`config.mk`:
```
export PLATFORM = asap7
export DESIGN_NAME = seq_alu
export DESIGN_NICKNAME = d
export VERILOG_FILES = /design/src/rtl/alu_pkg.sv /design/src/rtl/iter_muldiv.sv /design/src/rtl/seq_alu.sv
export SDC_FILE = /design/constraint.sdc
export NUM_CORES = 1
export LEC_CHECK = 0
export ABC_AREA = 1
export ABC_CLOCK_PERIOD_IN_PS = 582
export BUFFER_PORTS_ARGS = -buffer_cell BUFx2_ASAP7_75t_R
export CORE_ASPECT_RATIO = 2
export CORE_MARGIN = 2
export CORE_UTILIZATION = 59
export CORNER = TC
export CTS_CLUSTER_SIZE = 30
export DETAILED_ROUTE_END_ITERATION = 10
export GPL_TIMING_DRIVEN = 0
export PLACE_DENSITY_LB_ADDON = 0.05
export RECOVER_POWER = 25
export SLEW_MARGIN = 20
export SYNTH_ARGS = -nofsm -noshare
export SYNTH_HDL_FRONTEND = slang
export SYNTH_SLANG_ARGS = --single-unit
```
`constraint.sdc`:
```
# times in ps, capacitances in fF
create_clock -name clk -period 582 [get_ports clk]
set_input_delay 29.1 -clock clk [delete_from_list [all_inputs] [get_ports clk]]
set_output_delay 29.1 -clock clk [all_outputs]
set_load 1 [all_outputs]
```
`src/rtl/alu_pkg.sv`:
```
// alu_pkg: shared op codes, FSM state type and op classification for seq_alu and iter_muldiv
package alu_pkg;
  localparam logic [3:0] OP_ADDU = 4'h0, OP_ADD = 4'h1, OP_AND = 4'h2, OP_OR = 4'h3;
  localparam logic [3:0] OP_NOT = 4'h4, OP_NOR = 4'h5, OP_XOR = 4'h6, OP_NEG = 4'h7;
  localparam logic [3:0] OP_SUBU = 4'h8, OP_SUB = 4'h9, OP_SLTU = 4'hA, OP_SLT = 4'hB;
  localparam logic [3:0] OP_MULU = 4'hC, OP_DIVU = 4'hD, OP_REMU = 4'hE, OP_ZERO = 4'hF;
  typedef enum logic [1:0] {IDLE, BUSY, DONE} state_t;
  function automatic logic is_iter(input logic [3:0] op);
    return op == OP_MULU || op == OP_DIVU || op == OP_REMU;
  endfunction
endpackage

```
`src/rtl/iter_muldiv.sv`:
```
// iter_muldiv: one-bit-per-cycle shift-add multiply / restoring divide; ports: clk, rst, start+op/a/b in, done+result/ovf/dz out (valid while done)
module iter_muldiv
  import alu_pkg::*;
#(
  parameter int WIDTH = 26,
  parameter int CNT_W = $clog2(WIDTH + 1)
) (
  input  logic             clk,
  input  logic             rst,
  input  logic             start,
  input  logic [3:0]       op,
  input  logic [WIDTH-1:0] a,
  input  logic [WIDTH-1:0] b,
  output logic             done,
  output logic [WIDTH-1:0] result,
  output logic             ovf,
  output logic             dz
);
  logic [3:0] op_q;
  logic [WIDTH-1:0] hi, lo, bq, m_hi, m_lo, d_hi, d_lo;
  logic [WIDTH:0] sum, sh;
  logic [CNT_W-1:0] cnt;
  logic mul, ge;
  assign mul = op_q == OP_MULU;
  assign sum = {1'b0, hi} + (lo[0] ? {1'b0, bq} : '0);
  assign m_hi = sum[WIDTH:1];
  assign m_lo = {sum[0], lo[WIDTH-1:1]};
  assign sh = {hi, lo[WIDTH-1]};
  assign ge = sh >= {1'b0, bq};
  assign d_hi = ge ? sh[WIDTH-1:0] - bq : sh[WIDTH-1:0];
  assign d_lo = {lo[WIDTH-2:0], ge};
  assign done = cnt == CNT_W'(1);
  assign result = mul ? m_lo : op_q == OP_DIVU ? d_lo : d_hi;
  assign ovf = mul && |m_hi;
  assign dz = !mul && bq == '0;
  always_ff @(posedge clk or posedge rst) begin
    if (rst) begin
      op_q <= '0;
      hi <= '0;
      lo <= '0;
      bq <= '0;
      cnt <= '0;
    end else if (start) begin
      op_q <= op;
      hi <= '0;
      lo <= a;
      bq <= b;
      cnt <= CNT_W'(WIDTH);
    end else if (cnt != '0) begin
      hi <= mul ? m_hi : d_hi;
      lo <= mul ? m_lo : d_lo;
      cnt <= cnt - CNT_W'(1);
    end
  end
endmodule

```
`src/rtl/seq_alu.sv`:
```
// seq_alu: handshaked ALU with registered result; ports: clk, rst, in_valid/in_ready + ctrl/rs/rt in, out_valid/out_ready + rd/overflow/div_zero out
module seq_alu
  import alu_pkg::*;
#(
  parameter int WIDTH = 26,
  parameter int CNT_W = $clog2(WIDTH + 1)
) (
  input  logic             clk,
  input  logic             rst,
  input  logic             in_valid,
  output logic             in_ready,
  input  logic [3:0]       ctrl,
  input  logic [WIDTH-1:0] rs,
  input  logic [WIDTH-1:0] rt,
  output logic             out_valid,
  input  logic             out_ready,
  output logic [WIDTH-1:0] rd,
  output logic             overflow,
  output logic             div_zero
);
  state_t state, nxt;
  logic accept, iter, md_done, md_ovf, md_dz, alu_ovf;
  logic [WIDTH-1:0] md_res, alu_res, add, sub;
  assign in_ready = state == IDLE;
  assign out_valid = state == DONE;
  assign accept = in_valid && in_ready;
  assign iter = is_iter(ctrl);
  assign add = rs + rt;
  assign sub = rs - rt;
  iter_muldiv #(.WIDTH(WIDTH), .CNT_W(CNT_W)) u_md (
    .clk(clk), .rst(rst), .start(accept && iter), .op(ctrl), .a(rs), .b(rt),
    .done(md_done), .result(md_res), .ovf(md_ovf), .dz(md_dz)
  );
  always_comb begin
    nxt = state;
    if (state == IDLE && accept) nxt = iter ? BUSY : DONE;
    else if (state == BUSY && md_done) nxt = DONE;
    else if (state == DONE && out_ready) nxt = IDLE;
  end
  always_comb begin
    alu_res = '0;
    alu_ovf = 1'b0;
    case (ctrl)
      OP_ADDU: alu_res = add;
      OP_ADD: begin
        alu_res = add;
        alu_ovf = rs[WIDTH-1] == rt[WIDTH-1] && add[WIDTH-1] != rs[WIDTH-1];
      end
      OP_AND: alu_res = rs & rt;
      OP_OR: alu_res = rs | rt;
      OP_NOT: alu_res = ~rs;
      OP_NOR: alu_res = ~(rs | rt);
      OP_XOR: alu_res = rs ^ rt;
      OP_NEG: alu_res = -rs;
      OP_SUBU: alu_res = sub;
      OP_SUB: begin
        alu_res = sub;
        alu_ovf = rs[WIDTH-1] != rt[WIDTH-1] && sub[WIDTH-1] != rs[WIDTH-1];
      end
      OP_SLTU: alu_res = {{(WIDTH-1){1'b0}}, rs < rt};
      OP_SLT: alu_res = {{(WIDTH-1){1'b0}}, $signed(rs) < $signed(rt)};
      default: alu_res = '0;
    endcase
  end
  always_ff @(posedge clk or posedge rst) begin
    if (rst) state <= IDLE;
    else state <= nxt;
  end
  always_ff @(posedge clk or posedge rst) begin
    if (rst) begin
      rd <= '0;
      overflow <= 1'b0;
      div_zero <= 1'b0;
    end else if (accept && !iter) begin
      rd <= alu_res;
      overflow <= alu_ovf;
      div_zero <= 1'b0;
    end else if (state == BUSY && md_done) begin
      rd <= md_res;
      overflow <= md_ovf;
      div_zero <= md_dz;
    end
  end
endmodule

```
==> flow_metrics.py, run 1 <==
metrics = {
    "outcome": {
        "outcome": "complete, no violations",
    },
    "sta": {
        "setup_viol": 0,
        "hold_slack_ps": 2.698,
        "fin_crit_ps": 563.7,
        "maxSlewViolCount": 0,
        "fin_skew_ps": 8.022,
        "fmax_mhz": 1774,
        "hold_viol": 0,
        "max_slew_margin": 0.3655,
        "tightestPinTransition_ps": 203.1,
        "fin_crit_sh": 0.9685,
        "rsz0062_at_grt": "no",
        "fin_tns_setup_ps": 0,
    },
    "worst_setup_path": {
        "crit-reg2reg-capture": "overflow",
        "cpMaxStageDelayCell": "DFFASRHQNx1",
        "crit_path_max_incr_delay_ps": 68,
        "cp.arrival_ps": 618,
        "rr_startpoint": "u_md.lo[0]",
        "path_common_cell": "OAI21x1",
        "worstRegToRegCells": 19,
        "path_cells": "INVx1 -> BUFx3 -> AND3x1 -> INVx1 -> FAx1 -> INVx1 -> NAND2x1 -> OAI21x1 -> AOI21x1 -> NAND3x1 -> AOI21x1 -> NAND2x1 -> NAND2x1 -> AOI21x1 -> OAI21x1 -> NOR2x1 -> NAND3x1 -> OAI21x1 -> OAI21x1",
        "path_class": "flop to flop",
        "crit_fanout": 10,
        "crit_required_ps": 637,
        "critPathLaunchType": "flop",
        "ff2ff_setup_slack_ps": 18,
        "cp-end-kind": "flop",
    },
    "synthesis": {
        "synth.avg_cell_area_um2": 0.1083,
        "netlist_instances": 2224,
        "synth_top_area_cell": "DFFASRHQNx1",
        "synth_top_area_share": 0.1842,
        "ys_seq_area_frac": 0.1842,
        "ys_async_sr_fraction": 1.000,
        "synth-seq-cells": 117,
        "synth_area_leaders": "DFFASRHQNx1 18%, AO21x1 10%, NOR2x1 8.6%",
        "synth_ff_type": "DFFASRHQNx1",
        "synth_cell_type_count": 48,
        "synth_warnings": 1,
        "synth_area_um2": 240.8,
    },
    "grt": {
        "grt_usage": 0.1517,
        "grt_overflow": 0,
        "grt_pass1_vias": 19840,
        "grt_start_max_net_pins": 48,
        "grt_first_pass_wirelength_um": 11160,
    },
    "detailed_routing": {
        "drt-pass1-iter-count": 4,
        "top_layer": "M7",
        "drt_iter0_drc": 441,
        "drc": 0,
        "m3WireLength_um": 4541,
        "wl_um": 7748,
        "m2_length_um": 1886,
        "num_vias": 21520,
        "avgRoutedWirePerCell_um": 2.855,
        "m4_length_um": 705,
        "drt-vias-per-instance": 7.927,
        "antenna_left": 0,
    },
    "cts": {
        "tritoncts": "built",
        "post-cts-setup-buffer-count": 0,
        "cts_sinks": 117,
        "clockBufferDepth": 2,
        "clock_tree.root_cell": "BUFx8",
        "insertion_delay_ps": 81,
        "clk_pin_slew_ps": 12,
        "htreeDepth": 4,
        "cts_buffers": 17,
    },
    "hold_path": {
        "hp-start": "rs[8]",
        "whs_endpoint": "u_md.lo[8]",
        "min_path_type": "input pin to flop",
        "hold_depth": 3,
    },
    "finish": {
        "fillers": 2487,
        "stdcell_count": 2714,
        "nNetsFinal": 2558,
        "drive_gt1_frac": 0.2664,
        "diodes": 0,
        "area_delta_synth_final_pct": 11.74,
        "regArea_um2": 44.35,
        "multi_input_area_um2": 174.2,
    },
    "pwr": {
        "switching_share": 0.4974,
        "peakVddDrop_uv": 5149,
        "p_sw_w": 0.001763,
        "p_per_area_nw_per_um2": 13170,
        "p_int_w": 0.001781,
        "seqPwrFrac": 0.144,
        "p_clk_frac": 0.102,
        "pwr-share-comb": 0.754,
        "p_leak_nw": 202.2,
    },
    "floorplanning": {
        "die_x_um": 18.29,
        "core-area_um2": 402.6,
        "die-area_um2": 595.6,
        "ios": 90,
        "row_count": 105,
        "start_util": 0.5982,
        "die_y_um": 32.57,
    },
    "placed_design": {
        "gp_congestion": 0.6700,
        "dp_cells": 2633,
        "placement.io_buffers": 81,
        "place_hpwl_um": 6676,
    },
    "run": {
        "cap_violations": 0,
    },
}
[cell usage in the layout (no fill, tap or decap), types with 91 or more instances in the layout]
master,count
AO21x1,287
AOI21x1,133
INVx1,324
BUFx2,203
TIEHIx1,117
NAND2x1,191
OAI21x1,128
AND2x2,166
OA21x2,91
DFFASRHQNx1,117
NOR2x1,236
AND3x1,109
[layout make-up]
type | instances | share of cell area
Sequential cell | 117 | 0.1648
Timing Repair Buffer | 132 | 0.03711
Clock buffer | 26 | 0.02454
Buffer | 92 | 0.02812
Clock inverter | 6 | 0.001788
Tie cell | 117 | 0.01902
Multi-Input combinational cell | 1682 | 0.6474
Tap cell | 210 | 0.02275
Inverter | 332 | 0.05445
[power by group through the flow]
stage / Sequential (W) / Combinational, W / Clock [W]
floorplan: 0.000493 / 0.00224 / 0
global placement: 0.000513 / 0.00260 / 0
detailed placement: 0.000512 / 0.00263 / 0
CTS: 0.000509 / 0.00264 / 0.000358
global route: 0.000517 / 0.00275 / 0.000367
finish: 0.000512 / 0.00267 / 0.000360
[cells by family (layout without fill, tap and decap cells)]
group,count (synthesis),after routing,share of synthesized area
and+or+nand+nor,804,804,0.3073
DFF,117,117,0.1842
buffers and inverters,424,588,0.09220
AOI/OAI and AO/OA,769,769,0.3428
other,1,117,0.0001816
xor gates and xnor gates,98,98,0.06526
adders and majority gates,11,11,0.008112
[per-stage QoR]
step           utilization  setup slack, ps  total power [W]  cell area [µm²]
6_report            0.6684            18.34         0.003544            269.1
5_1_grt             0.6684            8.036         0.003636            269.1
4_1_cts             0.6694            19.40         0.003507            269.5
3_5_place_dp        0.6429            22.46         0.003138            258.9
3_3_place_gp        0.6407            21.91         0.003117            257.9
2_1_floorplan            -            104.4         0.002737            245.9
[flip-flops by register name, summed over array words and instances (netlist names)]
| name | cells |
|---|---|
| div_zero | 1 |
| overflow | 1 |
| rd | 26 |
| state | 2 |
| u_md.bq | 26 |
| u_md.cnt | 5 |
| u_md.hi | 26 |
| u_md.lo | 26 |
| u_md.op_q | 4 |
[cells in the mapped netlist, types with 7 or more instances]
master / number
AND2x2: 166
AND3x1: 109
AND5x1: 9
AO21x1: 287
AO221x1: 26
AO22x1: 9
AO32x1: 32
AOI21x1: 133
AOI22x1: 13
BUFx2: 70
BUFx3: 11
DFFASRHQNx1: 117
FAx1: 7
INVx1: 324
INVx2: 7
NAND2x1: 191
NAND3x1: 15
NOR2x1: 236
NOR3x1: 10
OA211x2: 13
OA21x2: 91
OAI21x1: 128
OAI22x1: 23
OR3x1: 34
OR4x1: 7
XNOR2x2: 26
XOR2x2: 72
[worst max-delay path by stage]
stage | startpoint | slack [ps] | cells past startpoint | end
after floorplan | u_md.lo[0] | 104 | 19 | overflow
after global placement | u_md.lo[0] | 22 | 19 | overflow
after detailed placement | u_md.lo[0] | 22 | 19 | overflow
after CTS | u_md.lo[0] | 19 | 19 | overflow
after global routing | u_md.lo[0] | 8 | 19 | overflow
final | u_md.lo[0] | 18 | 19 | overflow
[repair_timing]
action | 4_1_cts | 5_1_grt
endpoints found under the hold margin | 74 | 0
setup endpoints to repair | 0 | 1
hold buffers | 49 | 0
gates resized for setup | 0 | 1
[critical path: cells and delay by family, from the launching register on]
family / cells / cell delay, ps
adder cells (fa/ha/maj): 1 / 40
AND/OR/NAND/NOR: 7 / 170
AO/OA/AOI/OAI: 7 / 140
flip-flops: 1 / 68
buffers and inverters: 4 / 113
[metal layers]
metal | vias to the layer above | global-route usage
M7 | - | 0.003979
M6 | 15 | 0.0003074
M5 | 16 | 0.07325
M4 | 355 | 0.01981
M3 | 1577 | 0.3846
M2 | 11710 | 0.2421
M1 | 7839 | -
Power figures use the tool's default switching activity.
==> inputs of run 2 (changes only) <==
BUFFER_PORTS_ARGS = unset   (was -buffer_cell BUFx2_ASAP7_75t_R)
CAP_MARGIN = 20   (was unset)
DONT_BUFFER_PORTS = 1   (was unset)
HOLD_SLACK_MARGIN = 2.0   (was unset)
==> run 2 against run 1 <==
Count of clock-buffer cells in the layout shrank 5. Critical path depth is the same. Clock skew grew 0.24 ps. Setup slack lost 0.67 ps. Total power shrank 0.44%. Sequential share of layout area is essentially flat. Register-to-register slack is essentially flat. Utilization shrank 0.094 points. Clock power shrank 2%. Global-route usage grew 0.25 points. Non-clock buffer count shrank 1. Maximum frequency shrank 0.12%. Critical path type unchanged. Largest cell class unchanged.
==> flow_metrics.py, run 2 (synthesis gave the netlist of run 1 again) <==
metrics = {
    "sta": {
        "hold_slack_ps": 4.372,
        "fin_crit_sh": 0.9696,
        "fin_tns_setup_ps": 0,
        "maxSlewViolCount": 0,
        "max_slew_margin": 0.4049,
        "rsz0062_at_grt": "no",
        "hold_viol": 0,
        "fin_crit_ps": 564.3,
        "setup_viol": 0,
        "fmax_mhz": 1772,
        "fin_skew_ps": 8.264,
        "tightestPinTransition_ps": 190.4,
    },
    "worst_setup_path": {
        "crit_required_ps": 636,
        "cp-end-kind": "flop",
        "cp-startpoint": "u_md.lo[0]",
        "rr_startpoint": "u_md.lo[0]",
        "path_class": "flop to flop",
        "critPathLaunchType": "flop",
        "ff2ff_setup_slack_ps": 18,
        "crit_fanout": 10,
        "crit-reg2reg-capture": "overflow",
        "worstRegToRegCells": 19,
        "cp.arrival_ps": 619,
    },
    "cts": {
        "htreeDepth": 4,
        "cts_sinks": 117,
        "clockBufferDepth": 2,
        "insertion_delay_ps": 81,
        "cts_buffers": 17,
        "tritoncts": "built",
        "clk_pin_slew_ps": 13,
        "clock_tree.root_cell": "BUFx8",
    },
    "detailed_routing": {
        "drt-vias-per-instance": 7.939,
        "drt_iter0_drc": 530,
        "num_vias": 21530,
        "avgRoutedWirePerCell_um": 2.916,
        "antenna_left": 0,
        "drc": 0,
        "drt-pass1-iter-count": 6,
        "wl_um": 7909,
    },
    "hold_path": {
        "hold_depth": 4,
        "min_path_type": "input pin to flop",
        "hp-start": "rt[8]",
        "whs_endpoint": "u_md.bq[8]",
    },
    "finish": {
        "multi_input_area_um2": 174.2,
        "area_delta_synth_final_pct": 11.59,
        "diodes": 0,
        "layout_commonest_cell": "INVx1",
        "fin_area_um2": 268.8,
        "fillers": 2475,
        "drive_gt1_frac": 0.2662,
        "nNetsFinal": 2557,
        "regArea_um2": 44.35,
        "final_cell_mix": "323 x INVx1, 287 x AO21x1, 236 x NOR2x1, 199 x BUFx2, 191 x NAND2x1",
    },
    "placed_design": {
        "placement.io_buffers": 0,
        "place_hpwl_um": 6695,
        "place_area_um2": 253.1,
        "gp_congestion": 0.6602,
    },
    "floorplanning": {
        "die_x_um": 18.29,
        "row_count": 105,
        "start_util": 0.5982,
        "die_y_um": 32.57,
        "ios": 90,
        "core-area_um2": 402.6,
        "die-area_um2": 595.6,
    },
    "grt": {
        "grt_overflow": 0,
        "grt_pass1_vias": 19960,
        "grt_start_max_net_pins": 38,
        "grt_first_pass_wirelength_um": 11300,
        "grt_usage": 0.1542,
    },
    "pwr": {
        "peakVddDrop_uv": 5587,
        "p_leak_nw": 204.3,
        "p_per_area_nw_per_um2": 13130,
    },
    "run": {
        "cap_violations": 0,
    },
    "outcome": {
        "outcome": "complete, no violations",
    },
}
==> run 2: cell count changes in the layout (fill, tap and decap cells not counted), sizes merged <==
cell | before | now
BUF | 250 | 244
INV | 338 | 342
==> run 2: worst max path at each step <==
stage and to:
3_3_place_gp overflow, 4_1_cts overflow, 2_1_floorplan overflow, 5_1_grt overflow, 6_report overflow, 3_5_place_dp overflow
==> run 2: repair_timing <==
action	in CTS	in global routing
endpoints found under the hold margin	107	3
gates resized for setup	0	1
setup buffers	0	1
setup endpoints to repair	0	1
hold buffers	124	3
==> run 2: area by class of cell <==
| type | count | area share |
|---|---|---|
| Multi-Input combinational cell | 1682 | 0.6483 |
| Clock buffer | 21 | 0.02219 |
| Sequential cell | 117 | 0.1650 |
| Tap cell | 210 | 0.02279 |
| Clock inverter | 10 | 0.003255 |
| Timing Repair Buffer | 131 | 0.03651 |
| Tie cell | 117 | 0.01904 |
| Buffer | 92 | 0.02816 |
| Inverter | 332 | 0.05468 |
==> run 2: power by group <==
group          switching, W  internal, W
Clock              0.000129     0.000223
Combinational       0.00152      0.00114
Sequential         0.000118     0.000397
Total               0.00177      0.00176
==> run 2: critical path: stages, from the launching register on <==
cell and delay, ps:
DFFASRHQNx1 66, INVx1 29, BUFx3 38, AND3x1 36, INVx1 15, FAx1 39, INVx1 32, NAND2x1 22
OAI21x1 14, AOI21x1 29, NAND3x1 24, AOI21x1 34, NAND2x1 25, NAND2x1 21, AOI21x1 16, OAI21x1 17
NOR2x1 20, NAND3x1 23, OAI21x1 16, OAI21x1 14
==> run 2: per-stage QoR <==
stage | std cells | total power (W) | utilization | setup slack (ps)
5_1_grt | 2712 | 0.003612 | 0.6675 | 8.136
3_5_place_dp | 2553 | 0.003097 | 0.6285 | 19.91
3_3_place_gp | 2550 | 0.003077 | 0.6260 | 21.20
4_1_cts | 2708 | 0.003488 | 0.6679 | 20.21
6_report | 2712 | 0.003529 | 0.6675 | 17.67
2_1_floorplan | 2340 | 0.002737 | - | 104.4
==> run 2: routing by layer <==
| metal | vias up | GRT usage | share of wire | routed length [µm] |
|---|---|---|---|---|
| M1 | 7837 | - | - | - |
| M2 | 11640 | 0.2401 | 0.24 | 1910 |
| M3 | 1685 | 0.3972 | 0.60 | 4707 |
| M4 | 335 | 0.02782 | 0.097 | 768 |
| M5 | 19 | 0.06423 | 0.063 | 497 |
| M6 | 15 | 0.0007174 | 0.00038 | 3 |
| M7 | - | 0.004534 | 0.0027 | 21 |
==> inputs of run 3 (changes only) <==
ABC_CLOCK_PERIOD_IN_PS = 730   (was 582)
GPL_TIMING_DRIVEN = 1   (was 0)
clock period = 730 ps   (was 582 ps; I/O delays follow)
==> run 3 against run 2 <==
The run now ends with max-slew violations unresolved. Die area did not move. Sequential power fell by 19%. Clock power fell by 18%. Critical path type unchanged. Highest routed layer unchanged. Critical path depth fell by 1.
==> flow_metrics.py, run 3 (synthesis gave the netlist of run 1 again) <==
metrics = {
    "sta": {
        "rsz0062_at_grt": "no",
        "tightestPinTransition_ps": 439.6,
        "max_slew_margin": -0.3738,
        "fin_crit_ps": 570.7,
        "setup_slack_ps": 159.3,
        "setup_viol": 0,
        "fmax_mhz": 1752,
        "maxSlewViolCount": 74,
        "hold_slack_ps": 5.604,
        "fin_crit_sh": 0.7818,
        "fin_skew_ps": 8.781,
        "fin_tns_setup_ps": 0,
        "hold_viol": 0,
    },
    "cts": {
        "insertion_delay_ps": 82,
        "post-cts-setup-buffer-count": 0,
        "clk_pin_slew_ps": 13,
        "htreeDepth": 4,
        "cts_buffers": 17,
        "tritoncts": "built",
        "clockBufferDepth": 2,
        "clock_tree.root_cell": "BUFx8",
        "cts_sinks": 117,
    },
    "placed_design": {
        "pre_cts_ws_ps": 174.4,
        "gp_congestion": 0.6132,
        "placement.io_buffers": 0,
        "place_hpwl_um": 5774,
    },
    "worst_setup_path": {
        "cp.arrival_ps": 625,
        "crit_fanout": 21,
        "cp-end-kind": "flop",
        "ff2ff_setup_slack_ps": 159,
        "path_class": "flop to flop",
        "crit_required_ps": 784,
        "critPathLaunchType": "flop",
    },
    "grt": {
        "grt_pass1_vias": 19210,
        "grt_overflow": 0,
        "grt_usage": 0.1417,
        "grt_start_max_net_pins": 74,
        "grt_first_pass_wirelength_um": 10610,
    },
    "detailed_routing": {
        "antenna_left": 0,
        "drc": 0,
        "drt-vias-per-instance": 7.976,
        "num_vias": 20950,
        "drt-pass1-iter-count": 6,
        "avgRoutedWirePerCell_um": 2.740,
        "wl_um": 7197,
        "drt_iter0_drc": 471,
    },
    "finish": {
        "layout_commonest_cell": "INVx1",
        "fillers": 2497,
        "fin_util": 0.6510,
        "area_delta_synth_final_pct": 8.826,
        "nNetsFinal": 2473,
        "drive_gt1_frac": 0.2400,
        "final_cell_mix": "324 x INVx1, 287 x AO21x1, 236 x NOR2x1, 191 x NAND2x1, 166 x AND2x2",
        "diodes": 0,
    },
    "floorplanning": {
        "die_y_um": 32.57,
        "ios": 90,
        "row_count": 105,
        "die_x_um": 18.29,
        "die-area_um2": 595.6,
        "core-area_um2": 402.6,
        "start_util": 0.5982,
    },
    "pwr": {
        "peakVddDrop_uv": 4194,
        "power_w": 0.002733,
        "p_per_area_nw_per_um2": 10430,
        "p_leak_nw": 196.3,
    },
    "run": {
        "cap_violations": 0,
    },
    "outcome": {
        "violations": "max-slew violations",
        "outcome": "complete, but fails checks",
    },
    "hold_path": {
        "min_path_type": "input pin to flop",
    },
}
-- run 3: cell count changes in the layout (fill, tap and decap cells not counted), sizes merged --
cell	previous run	this run
BUF	244	161
INV	342	340
-- run 3: cell type report --
class	count	area [µm²]	area share
Clock buffer	22	6.299	0.02403
Clock inverter	8	0.7727	0.002948
Inverter	332	14.65	0.05590
Multi-Input combinational cell	1682	174.2	0.6648
Sequential cell	117	44.35	0.1692
Tap cell	210	6.124	0.02336
Tie cell	117	5.118	0.01952
Timing Repair Buffer	139	10.54	0.04022
-- run 3: what timing repair did --
| action | CTS | global route |
|---|---|---|
| endpoints found under the hold margin | 104 | 0 |
| hold buffers | 122 | 0 |
| gates resized for setup | 0 | 0 |
-- run 3: critical path, stage by stage (launching register included) --
cell and delay (ps):
DFFASRHQNx1 60, INVx1 81, AND3x1 43, INVx1 14
FAx1 39, INVx1 35, NAND2x1 23, OAI21x1 17
AOI21x1 27, NAND3x1 24, AOI21x1 36, NAND2x1 22
NAND2x1 20, AOI21x1 16, OAI21x1 17, NOR2x1 17
NAND3x1 19, OAI21x1 13, OAI21x1 13
-- run 3: where the power goes --
part	switching (W)	total, W	internal, W
clock	0.000101	0.000289	0.000188
combinational	0.00115	0.00203	0.000872
sequential	0.000100	0.000417	0.000317
-- run 3: path summary, 6_finish.rpt --
path	start	end	cells after the start
max in group asynchronous	rst	state[0]	5
max reg2reg	u_md.lo[0]	overflow	18
max	u_md.lo[0]	overflow	18
min in group asynchronous	rst	rd[20]	5
min reg2reg	rd[6]	rd[6]	1
min	rs[20]	rd[20]	6
-- run 3: per-stage QoR --
| stage | std cells | instance area [µm²] |
|---|---|---|
| 2_1_floorplan | 2340 | 245.9 |
| 3_3_place_gp | 2474 | 246.1 |
| 3_5_place_dp | 2475 | 246.2 |
| 4_1_cts | 2627 | 262.2 |
| 5_1_grt | 2627 | 262.1 |
| 6_report | 2627 | 262.1 |
-- run 3: metal layers --
metal | wire length (µm) | GRT usage | share of wire
M2 | 1893 | 0.2458 | 0.26
M3 | 4141 | 0.3515 | 0.58
M4 | 782 | 0.02820 | 0.11
M5 | 374 | 0.04923 | 0.052
M6 | 0 | 0 | 0
M7 | 6 | 0.0009252 | 0.00083
